**src/rtl/tpg_timing_ctrl.sv**
```systemverilog
// Shadow/active timing register set for the tpg pattern generator.
// Commits land on a frame boundary and restart tpg through its reset.
module tpg_timing_ctrl #(
  parameter int unsigned H_BITS   = 12,
  parameter int unsigned V_BITS   = 12,
  parameter int unsigned RST_CYC  = 4,
  parameter int unsigned FRAME_TO = 65535,
  parameter int unsigned FC_BITS  = 16
) (
  input  logic               clk,
  input  logic               rst,
  input  logic               cfg_valid,
  output logic               cfg_ready,
  input  logic [3:0]         cfg_addr,
  input  logic [15:0]        cfg_data,
  input  logic               vs_q,
  output logic               tpg_rst_n,
  output logic [H_BITS-1:0]  tHS_START,
  output logic [H_BITS-1:0]  tHS_END,
  output logic [H_BITS-1:0]  tHACT_START,
  output logic [H_BITS-1:0]  tHACT_END,
  output logic [H_BITS-1:0]  tH_END,
  output logic [V_BITS-1:0]  tVS_START,
  output logic [V_BITS-1:0]  tVS_END,
  output logic [V_BITS-1:0]  tVACT_START,
  output logic [V_BITS-1:0]  tVACT_END,
  output logic [V_BITS-1:0]  tV_END,
  output logic               busy,
  output logic [1:0]         err,
  output logic [FC_BITS-1:0] frame_cnt
);

  localparam int unsigned TO_W = $clog2(FRAME_TO + 1);
  localparam int unsigned RC_W = $clog2(RST_CYC + 1);

  typedef enum logic [1:0] {OFF, RUN, PEND, APPLY} stateT;

  stateT             state;
  logic [H_BITS-1:0] shH  [5];
  logic [V_BITS-1:0] shV  [5];
  logic [H_BITS-1:0] actH [5];
  logic [V_BITS-1:0] actV [5];
  logic              en;
  logic              activeOk;
  logic              vsD;
  logic [TO_W-1:0]   toCnt;
  logic [RC_W-1:0]   rstCnt;

  logic wr, isCommit, cmtValid, enNext, vsRise;
  logic unusedBits;

  assign wr         = cfg_valid & cfg_ready;
  assign isCommit   = wr && (cfg_addr == 4'd12);
  assign enNext     = (wr && cfg_addr == 4'd10) ? cfg_data[0] : en;
  assign vsRise     = vs_q & ~vsD;
  assign unusedBits = ^cfg_data;

  // Index map: H/V [0]=S_START [1]=S_END [2]=ACT_START [3]=ACT_END [4]=END
  assign cmtValid = (shH[0] < shH[1]) && (shH[1] <= shH[4]) &&
                    (shH[2] < shH[3]) && (shH[3] <= shH[4]) &&
                    (shV[0] < shV[1]) && (shV[1] <= shV[4]) &&
                    (shV[2] < shV[3]) && (shV[3] <= shV[4]) &&
                    (shH[4] != '0) && (shV[4] != '0);

  assign tHS_START   = actH[0];
  assign tHS_END     = actH[1];
  assign tHACT_START = actH[2];
  assign tHACT_END   = actH[3];
  assign tH_END      = actH[4];
  assign tVS_START   = actV[0];
  assign tVS_END     = actV[1];
  assign tVACT_START = actV[2];
  assign tVACT_END   = actV[3];
  assign tV_END      = actV[4];

  always_ff @(posedge clk) begin
    if (rst) begin
      state     <= OFF;
      tpg_rst_n <= 1'b0;
      cfg_ready <= 1'b1;
      busy      <= 1'b0;
      err       <= 2'b00;
      frame_cnt <= '0;
      shH       <= '{default: '0};
      shV       <= '{default: '0};
      actH      <= '{default: '0};
      actV      <= '{default: '0};
      en        <= 1'b0;
      activeOk  <= 1'b0;
      vsD       <= 1'b0;
      toCnt     <= '0;
      rstCnt    <= '0;
    end else begin
      vsD <= tpg_rst_n ? vs_q : 1'b0;

      if (wr && cfg_addr <= 4'd4)
        shH[cfg_addr[2:0]] <= cfg_data[H_BITS-1:0];
      if (wr && cfg_addr >= 4'd5 && cfg_addr <= 4'd9)
        shV[3'(cfg_addr - 4'd5)] <= cfg_data[V_BITS-1:0];
      if (wr && cfg_addr == 4'd10)
        en <= cfg_data[0];
      if (wr && cfg_addr == 4'd11)
        err <= 2'b00;
      if (isCommit && !cmtValid)
        err[0] <= 1'b1;

      case (state)
        OFF: begin
          if (isCommit && cmtValid) begin
            actH     <= shH;
            actV     <= shV;
            activeOk <= 1'b1;
          end
          if (enNext && activeOk) begin
            state     <= RUN;
            tpg_rst_n <= 1'b1;
          end
        end
        RUN: begin
          if (vsRise)
            frame_cnt <= frame_cnt + FC_BITS'(1);
          if (!enNext) begin
            state     <= OFF;
            tpg_rst_n <= 1'b0;
          end else if (isCommit && cmtValid) begin
            state <= PEND;
            busy  <= 1'b1;
            toCnt <= '0;
          end
        end
        PEND: begin
          // Frame boundary or timeout both copy shadow and restart tpg
          if (!enNext) begin
            state     <= OFF;
            tpg_rst_n <= 1'b0;
            busy      <= 1'b0;
          end else if (vsRise || toCnt == TO_W'(FRAME_TO - 1)) begin
            state     <= APPLY;
            actH      <= shH;
            actV      <= shV;
            tpg_rst_n <= 1'b0;
            cfg_ready <= 1'b0;
            rstCnt    <= '0;
            if (!vsRise)
              err[1] <= 1'b1;
          end else begin
            toCnt <= toCnt + TO_W'(1);
          end
        end
        APPLY: begin
          if (!enNext) begin
            state     <= OFF;
            busy      <= 1'b0;
            cfg_ready <= 1'b1;
          end else if (rstCnt == RC_W'(RST_CYC - 1)) begin
            state     <= RUN;
            tpg_rst_n <= 1'b1;
            busy      <= 1'b0;
            cfg_ready <= 1'b1;
          end else begin
            rstCnt <= rstCnt + RC_W'(1);
          end
        end
        default: state <= OFF;
      endcase
    end
  end

endmodule

```
**config.mk**
```make
export PLATFORM = ihp-sg13g2
export DESIGN_NAME = tpg_timing_ctrl
export DESIGN_NICKNAME = d
export VERILOG_FILES = /design/src/rtl/tpg_timing_ctrl.sv
export SDC_FILE = /design/constraint.sdc
export NUM_CORES = 1
export LEC_CHECK = 0
export ABC_AREA = 1
export BUFFER_PORTS_ARGS = -buffer_cell sg13g2_buf_2
export CELL_PAD_IN_SITES_DETAIL_PLACEMENT = 0
export CELL_PAD_IN_SITES_GLOBAL_PLACEMENT = 1
export CORE_ASPECT_RATIO = 0.75
export CORE_UTILIZATION = 35
export CTS_CLUSTER_SIZE = 6
export DETAILED_ROUTE_END_ITERATION = 10
export PLACE_DENSITY = 0.6
export SETUP_SLACK_MARGIN = 0.5
export SLEW_MARGIN = 10
export SYNTH_ARGS = -nofsm -noshare
export SYNTH_HDL_FRONTEND = slang
export SYNTH_SLANG_ARGS = --single-unit
```
**constraint.sdc**
```tcl
create_clock -name clk -period 2.4 [get_ports clk]
set_clock_uncertainty 0.05 [all_clocks]
set_input_delay 0.12 -clock clk [delete_from_list [all_inputs] [get_ports clk]]
set_output_delay 0.12 -clock clk [all_outputs]
set_load 0.005 [all_outputs]
```
==> results.ini, run 1 <==
[setup_path]
cp.required_ns = 2.51
crit_slowest_cell = dfrbpq_2
endpoint_kind = register
critPathMaxFanout = 8
crit_chain = buf_1 > nand2_1 > nand2_1 > nor2_1 > nor2b_2 > nand2_2 > nor2b_2 > nor2_2 > nor2_2 > nand3_1 > nor2_2 > nand3_1 > nand2_2 > buf_2 > buf_8 > buf_4 > nand3_1 > nand2_1 > nor2b_1
worst-setup-path-type = reg2reg
path_delay_family = simple AND/OR/NAND/NOR gates
crit_buf_inv = 4
regToRegSetupSlack_ns = 0.40
cpPeakStageDelay_ns = 0.20
worst_setup_path_start_kind = register
arrival_ns = 2.11

[floorplan]
well_tap_count = 0
die_h_um = 280.4
die-area_mm2 = 0.1015
num_rows = 64
core_mm2 = 0.07908
start_util = 0.3553
fp.dieW_um = 362.2
pin_count = 165

[pwr]
power_density_mw_per_mm2 = 565.4
vdd_drop_max_uv = 8420
p_leak_nw = 2861

[finish]
design_area_mm2 = 0.03645
fin_nets = 2595
area_growth_pct = 29.71
fillers = 4913
insertedDiodeCount = 0
instances_no_fill = 2570
layout-drive-gt1-share = 0.1946

[yosys]
synth-seq-cells = 285
synthMuxAreaShare = 0
synth_most_common_cell = nand2_1
synth-xor-area-share = 0.009816
yosys-top-cells-count = nand2_1, dfrbpq_1, inv_1
ys_top_cells_by_area = dfrbpq_1, nand2_1, nand3_1, nor2b_1, o21ai_1
syn_inst = 1929
yosysTopAreaCell = dfrbpq_1
ys_warn_count = 1
ys_seq_area_frac = 0.4969
postSynthAreaPerCell_um2 = 14.57
synth_top_cell_area_share = 0.4969
synthSimpleGateAreaFrac = 0.2930
ys.flop_type = dfrbpq_1
syn-cell-area_mm2 = 0.02810
ys_types = 31
synth_compound_area_frac = 0.1085
synth_comb_area_leader = simple AND/OR/NAND/NOR gates

[place]
place.gp.congestion = 0.4840
dp_hpwl_um = 51820
port_buffers = 160
placed_cells = 2443
place_area_mm2 = 0.03175

[hold_path]
hold_path.class = in2reg

[drt]
ant_nets = 0
drt_iter0_markers = 450
dr.pass1.iters = 4
avgViaCountPerCell = 5.249
routedWlPerCell_um = 25.98
drc_errors = 0
vias = 13490
wirelength_um = 66780

[sta]
setup-violations-final = 0
tightestPinTransition_ns = 0.4865
rsz0062_at_grt = yes
drv_slew = 0
hold_viol = 0
fin_tns_setup_ns = 0
fmax_ghz = 0.5004
drv_fanout = 0
relSlewSlack = 0.8060
fin_crit_sh = 0.8327
period_needed_ns = 1.999

[grt]
grt_max_degree = 9
use_metal2 = 0.1774
grt.busiest_layer = Metal2
grt_pass1_wl_um = 99170
gr-usage-metal3 = 0.1624
grt_overflow_total = 0
track_usage = 0.08505
grt_antenna_before_repair = 0
use_metal4 = 0.0007221
grt_pass1_vias = 14150

[clock_tree]
htree_levels = 3
ctsRootBufferMaster = buf_16
clk_pin_slew_ns = 0.02
cts_buffers = 57
clock_path_buffers = 3
cts_num_sinks = 285
cts_tree = built
clk_latency_ns = 0.28

[run_status]
outcome = finished, final reports clean

[run]
cap_violations = 0

## layout make-up
type	instances	area, um^2	area share
flip-flops and latches	285	14030	0.3849
multi-input cells	1327	11880	0.3259
repair buffers	419	4621	0.1268
clock buffers	58	2609	0.07159
tie cells	285	2068	0.05675
inverters	196	1239	0.03400
## metrics by stage
stage | util | setup WS (ns) | power [mW] | hold WS [ns]
floorplan | - | 0.6523 | 12.62 | 0.1756
global placement | 0.4015 | 0.2115 | 14.19 | 0.2232
detailed placement | 0.4015 | 0.1687 | 14.22 | 0.2225
CTS | 0.4485 | 0.4026 | 20.15 | 0.07023
global route | 0.4609 | 0.2365 | 21.72 | 0.07729
finish | 0.4609 | 0.4015 | 20.61 | 0.1150
## worst reg2reg max path: cells and delay by family, from the launching register on
family	cells	stage delay, ns
flip-flops	1	0.20
AND/OR/NAND/NOR	15	1.25
buffers and inverters	4	0.40
## layer usage
layer | vias up | wire length, um
Metal5 | - | 0
Metal4 | 0 | 816
Metal3 | 135 | 34720
Metal2 | 5906 | 31240
Metal1 | 7448 | -
## final timing paths
kind / start / to / depth (start not counted)
worst max register to register: shH[11] / tV_END[2] / 19
worst min-delay path: cfg_data[10] / shH[34] / 3
worst max-delay path: shH[11] / tV_END[2] / 19
worst min register to register: rstCnt[2] / rstCnt[2] / 2
## kinds of logic (layout without fill, tap and decap cells)
logic type,after synthesis,in the layout
flip-flops,285,285
AO/OA/AOI/OAI,330,330
other,1,285
buffers and inverters,316,673
AND/OR/NAND/NOR,978,978
XOR/XNOR,19,19
## timing repair
item	4_1_cts	5_1_grt
setup endpoints to repair	139	155
hold buffers	1	0
resized for setup	178	110
setup buffers	31	37
endpoints found under the hold margin	1	0
pin swaps	25	31
## placed cells by master, fill, tap and decap left out, drive strengths merged
master       Yosys  layout
buf            120     476
nand2          342     342
tiehi            1     285
dfrbpq         285     285
inv            196     196
nand3          169     169
nor2b          160     160
o21ai          153     153
a21oi          151     151
nand2b         128     128
nor2           113     113
nor3            44      44
a22oi           22      22
xnor2           14      14
nor4             8       8
and2             5       5
nand4            5       5
xor2             5       5
nand3b           4       4
a21o             3       3
a221oi           1       1
dlygate4sd3      0       1
## power by group
| group | switching [mW] | internal, mW |
|---|---|---|
| Combinational | 2.95 | 4.07 |
| Clock | 1.64 | 3.48 |
| Sequential | 0.369 | 8.10 |
| Total | 4.96 | 15.6 |
## state kept, by name, summed over array words and instances (netlist names), 16 cells and up
name,flops
shH,60
shV,60
frame_cnt,16
toCnt,16
Power figures use the tool's default switching activity.
==> run 2, diff against run 1 <==
--- a/config.mk
+++ b/config.mk
@@ -13,7 +13,7 @@
 export CORE_UTILIZATION = 35
 export CTS_CLUSTER_SIZE = 6
 export DETAILED_ROUTE_END_ITERATION = 10
-export PLACE_DENSITY = 0.6
+export PLACE_DENSITY = 0.63
 export SETUP_SLACK_MARGIN = 0.5
 export SLEW_MARGIN = 10
 export SYNTH_ARGS = -nofsm -noshare
==> constraint.sdc (replaced) <==
create_clock -name clk -period 1.65 [get_ports clk]
set_clock_uncertainty 0.05 [all_clocks]
set_input_delay 0.0825 -clock clk [delete_from_list [all_inputs] [get_ports clk]]
set_output_delay 0.0825 -clock clk [all_outputs]
set_load 0.005 [all_outputs]
==> run 2 against run 1 <==
- largest cell class unchanged
- combinational power up 58%
- critical path type unchanged
- die area unchanged
- flip-flop and latch count unchanged
- total power up 50%
- count of clock-buffer cells in the layout up 5
- wire length up 3.5%
- worst hold slack worse by 0.041 ns
- cell count up 13%
- maximum frequency up 0.53%
- the flow now finishes with violations (negative setup slack)
- global-route usage up 0.26 points
==> results.ini, run 2 (synthesis results as in run 1) <==
[run_status]
outcome = finished, violations left
violations = negative setup slack

[drt]
wl_metal4_um = 1055
avgViaCountPerCell = 5.059
ant_nets = 0
vias = 14670
dr.pass1.iters = 5
wl_metal3_um = 35320
drt_iter0_markers = 590
routedWlPerCell_um = 23.85
drc_errors = 0
wl_metal2_um = 32760
wirelength_um = 69150

[finish]
insertedDiodeCount = 0
layout-drive-gt1-share = 0.2080
design_area_mm2 = 0.04032
final_cell_mix = buf_1, nand2_1, tiehi
fin_nets = 2919
post-route-util = 0.5099
final_common_cell = buf_1
reg_top3 = shH: 60 flops, shV: 60 flops
area_growth_pct = 43.50
fillers = 4700
instances_no_fill = 2899

[setup_path]
cpPeakStageDelay_ns = 0.23
path_delay_family = simple AND/OR/NAND/NOR gates
crit_slowest_cell = dfrbpq_1
endpoint_kind = register
crit_top_cell = nor2_2
r2r-start = shH[2]
arrival_ns = 2.09
crit_buf_inv = 5
regToRegSetupSlack_ns = -0.34
worst_setup_path_start_kind = register
critPathMaxFanout = 8
r2r_cells = 19
cp.required_ns = 1.75
r2r_end = tHACT_END[3]
worst-setup-path-type = reg2reg
crit_chain = inv_1 > buf_1 > nor2_1 > nor3_2 > a21oi_1 > nor2_1 > nor2_2 > nor2_2 > nor2b_2 > nand3_1 > nor2_2 > nand3_1 > nand2_2 > nand2_2 > buf_8 > buf_16 > buf_1 > nand2b_1 > nor2b_1

[sta]
setup-violations-final = 145
rsz0062_at_grt = yes
drv_fanout = 0
fin_tns_setup_ns = -41.97
tightestPinTransition_ns = 0.2950
holdWs_ns = 0.07364
period_needed_ns = 1.988
timing.final.ws_setup_ns = -0.3380
fmax_ghz = 0.5030
relSlewSlack = 0.8824
hold_viol = 0
drv_slew = 0
fin_crit_sh = 1.205

[floorplan]
die_h_um = 280.4
core_mm2 = 0.07908
num_rows = 64
pin_count = 165
start_util = 0.3553
die-area_mm2 = 0.1015
fp.dieW_um = 362.2
well_tap_count = 0

[place]
place_area_mm2 = 0.03464
port_buffers = 160
place.gp.congestion = 0.4922
placed_cells = 2752
dp_hpwl_um = 54860

[grt]
grt_overflow_total = 0
track_usage = 0.08767
grt_pass1_vias = 15280
grt_max_degree = 9
grt_antenna_before_repair = 0
grt_pass1_wl_um = 103100

[clock_tree]
clock_path_buffers = 3
ctsRootBufferMaster = buf_16
htree_levels = 3
clk_pin_slew_ns = 0.02
cts_num_sinks = 285
cts_tree = built
cts_buffers = 57
clk_latency_ns = 0.28

[pwr]
p_leak_nw = 2683
power_density_mw_per_mm2 = 764.7
vdd_drop_max_uv = 31370

[hold_path]
worstHoldStart = cfg_data[11]
min_to = shH[11]
min_path_cells = 3
hold_path.class = in2reg

[run]
cap_violations = 0

[run 2: worst max-delay path by stage]
stage                 start            end  slack (ns)  cells past startpoint
floorplan           shV[47]   tHACT_END[0]       -0.09                     18
global placement    shH[39]  tHS_START[10]       -0.53                     21
CTS                 shH[10]      tH_END[5]       -0.35                     19
detailed placement  shH[39]   tHS_START[7]       -0.58                     22
global route         shH[6]      tH_END[2]       -0.49                     20
finish               shH[2]   tHACT_END[3]       -0.34                     19
[run 2: per-stage QoR]
| stage | setup WS [ns] | total power [mW] |
|---|---|---|
| 6_report | -0.3380 | 30.83 |
| 3_5_place_dp | -0.5836 | 21.71 |
| 2_1_floorplan | -0.08878 | 18.46 |
| 3_3_place_gp | -0.5307 | 21.64 |
| 4_1_cts | -0.3537 | 30.39 |
| 5_1_grt | -0.4924 | 32.45 |
[run 2: report_power, final]
group / internal, mW / switching, mW
Sequential: 11.8 / 0.526
Clock: 5.09 / 2.35
Combinational: 6.64 / 4.44
[run 2: cell type report]
class | instances | area, um^2 | area share
flip-flops and latches | 285 | 14010 | 0.3474
clock buffers | 63 | 2645 | 0.06561
repair buffers | 743 | 8337 | 0.2068
inverters | 196 | 1199 | 0.02975
multi-input cells | 1327 | 12060 | 0.2991
tie cells | 285 | 2068 | 0.05130
[run 2: worst reg2reg max path, stage delays in order (launching register included)]
cell and delay (ns):
dfrbpq_1 0.23, inv_1 0.08, buf_1 0.11, nor2_1 0.08, nor3_2 0.05, a21oi_1 0.08
nor2_1 0.06, nor2_2 0.06, nor2_2 0.05, nor2b_2 0.07, nand3_1 0.10, nor2_2 0.07
nand3_1 0.12, nand2_2 0.08, nand2_2 0.14, buf_8 0.14, buf_16 0.09, buf_1 0.09
nand2b_1 0.04, nor2b_1 0.09
[run 2: timing repair]
action                                 in CTS  in global routing
hold buffers                                2                  0
setup buffers                              49                 33
setup endpoints to repair                 239                264
pin swaps                                  42                 42
endpoints found under the hold margin       5                  0
resized for setup                         187                162
[run 2: layer usage]
layer | GRT usage | up-vias | share of wire
Metal1 | - | 8107 | -
Metal2 | 0.1858 | 6385 | 0.47
Metal4 | 0 | 2 | 0.015
Metal5 | 0 | - | 0.00010
Metal3 | 0.1657 | 172 | 0.51
==> run 3, diff against run 2 <==
--- a/config.mk
+++ b/config.mk
@@ -7,13 +7,14 @@
 export LEC_CHECK = 0
 export ABC_AREA = 1
 export BUFFER_PORTS_ARGS = -buffer_cell sg13g2_buf_2
+export CAP_MARGIN = 20
 export CELL_PAD_IN_SITES_DETAIL_PLACEMENT = 0
 export CELL_PAD_IN_SITES_GLOBAL_PLACEMENT = 1
 export CORE_ASPECT_RATIO = 0.75
 export CORE_UTILIZATION = 35
 export CTS_CLUSTER_SIZE = 6
 export DETAILED_ROUTE_END_ITERATION = 10
-export PLACE_DENSITY = 0.63
+export PLACE_DENSITY = 0.6
 export SETUP_SLACK_MARGIN = 0.5
 export SLEW_MARGIN = 10
 export SYNTH_ARGS = -nofsm -noshare
==> constraint.sdc (replaced) <==
create_clock -name clk -period 2.55 [get_ports clk]
set_clock_uncertainty 0.05 [all_clocks]
set_input_delay 0.1275 -clock clk [delete_from_list [all_inputs] [get_ports clk]]
set_output_delay 0.1275 -clock clk [all_outputs]
set_load 0.005 [all_outputs]
==> run 3 against run 2 <==
- the run now ends clean
- register-to-register slack better by 0.86 ns
- combinational power shrank 45%
- worst hold slack better by 0.047 ns
- die area unchanged
- sequential power decreased by 35%
- first-iteration DRC count down 4.2%
- clock power decreased by 35%
- global-route usage is 0.41 points lower
- utilization down 6.1 points
- cell area down 12%
- largest cell class unchanged
==> results.ini, run 3 (synthesis results as in run 1) <==
[run_status]
outcome = finished, final reports clean

[floorplan]
core_mm2 = 0.07908
start_util = 0.3553
die-area_mm2 = 0.1015
pin_count = 165
num_rows = 64
well_tap_count = 0
fp.dieW_um = 362.2
die_h_um = 280.4

[setup_path]
worst-setup-path-type = reg2reg
worst_setup_path_start_kind = register
cp.required_ns = 2.65
arrival_ns = 2.12
critPathMaxFanout = 5
cpPeakStageDelay_ns = 0.20
endpoint_kind = register
crit_chain = inv_4 > nand2_1 > o21ai_1 > nor2_1 > nor2b_2 > nand2_2 > nor3_2 > nor2_2 > nor2_2 > nand3_1 > nor2_2 > nand3_1 > buf_1 > buf_2 > nand2_2 > nand2_2 > buf_2 > nand2_1 > nor2b_1
crit_slowest_cell = dfrbpq_2

[finish]
layout-drive-gt1-share = 0.1810
final_cell_mix = nand2_1, tiehi, dfrbpq_1
fin_nets = 2544
final_common_cell = nand2_1
post-route-util = 0.4489
instances_no_fill = 2519
area_growth_pct = 26.34
reg_top3 = shH: 60 flops, shV: 60 flops
insertedDiodeCount = 0

[sta]
fin_tns_setup_ns = 0
setup-violations-final = 0
drv_fanout = 0
drv_slew = 0
timing.final.ws_setup_ns = 0.5213
holdWs_ns = 0.1202
hold_viol = 0
period_needed_ns = 2.029
rsz0062_at_grt = yes
relSlewSlack = 0.7525
fin_crit_sh = 0.7956
tightestPinTransition_ns = 0.6206
fmax_ghz = 0.4929

[pwr]
power_density_mw_per_mm2 = 532.8
p_leak_nw = 2907
vdd_drop_max_uv = 18230

[drt]
dr.pass1.iters = 6
vias = 13170
routedWlPerCell_um = 25.92
wirelength_um = 65290
ant_nets = 0
drc_errors = 0
avgViaCountPerCell = 5.229
drt_iter0_markers = 565

[place]
dp_hpwl_um = 51570
dpl_worst_slack_ns = 0.2002
placed_cells = 2424
port_buffers = 160
place.gp.congestion = 0.4828

[run]
cap_violations = 0

[clock_tree]
cts_num_sinks = 285
htree_levels = 3
clk_latency_ns = 0.28
clock_path_buffers = 3
clk_pin_slew_ns = 0.02
ctsRootBufferMaster = buf_16
cts_buffers = 57
cts_tree = built

[grt]
grt_overflow_total = 0
grt_antenna_before_repair = 0
track_usage = 0.08361
grt_pass1_wl_um = 97490
grt_pass1_vias = 13800
grt_max_degree = 9

[hold_path]
hold_path.class = in2reg

-- run 3: changes by cell type in the layout (fill, tap and decap cells not counted), sizes merged --
cell / delta
buf: -380
-- run 3: layout make-up --
class / instances / area [um^2]
fill: 4921 / 43580
sequential: 285 / 14000
multi-input combinational: 1327 / 11810
timing repair buffer: 368 / 3787
clock buffer: 58 / 2609
tie: 285 / 2068
inverter: 196 / 1221
-- run 3: metal layers --
layer,wire (um),part of all wire,track usage,vias up
Metal1,-,-,-,7342
Metal2,30550,0.47,0.1737,5711
Metal3,33960,0.52,0.1602,114
Metal4,653,0.010,0,4
Metal5,124,0.0019,0.0006031,-
-- run 3: through the flow --
stage	power, mW	cell area [um^2]
after global placement	13.23	31540
after global routing	19.97	35500
after detailed placement	13.25	31540
after CTS	18.23	34460
after floorplan	11.88	30160
final	18.91	35500
-- run 3: path summary, 6_finish.rpt --
check,start,to,slack [ns],cells after the start
setup / recovery,shV[7],toCnt[13],0.52,19
hold / removal,cfg_data[10],shH[22],0.12,3
setup reg to reg,shV[7],toCnt[13],0.52,19
hold reg to reg,rstCnt[2],rstCnt[2],0.22,2
-- run 3: critical path: cells and delay by family, from the launching register on --
kind / cells / cell delay (ns)
buffers and inverters: 4 / 0.37
DFF: 1 / 0.20
AOI/OAI and AO/OA: 1 / 0.06
and+or+nand+nor: 14 / 1.20
-- run 3: timing repair --
item,4_1_cts,5_1_grt
hold endpoints to repair,6,0
hold buffers,2,0
setup buffers,7,28
pin swaps,6,16
gates resized for setup,76,152
endpoints found under the setup margin,136,145
-- run 3: power by group --
part	internal [mW]	switching (mW)
clock network	3.27	1.53
registers	7.62	0.342
logic	3.48	2.67
total	14.4	4.54
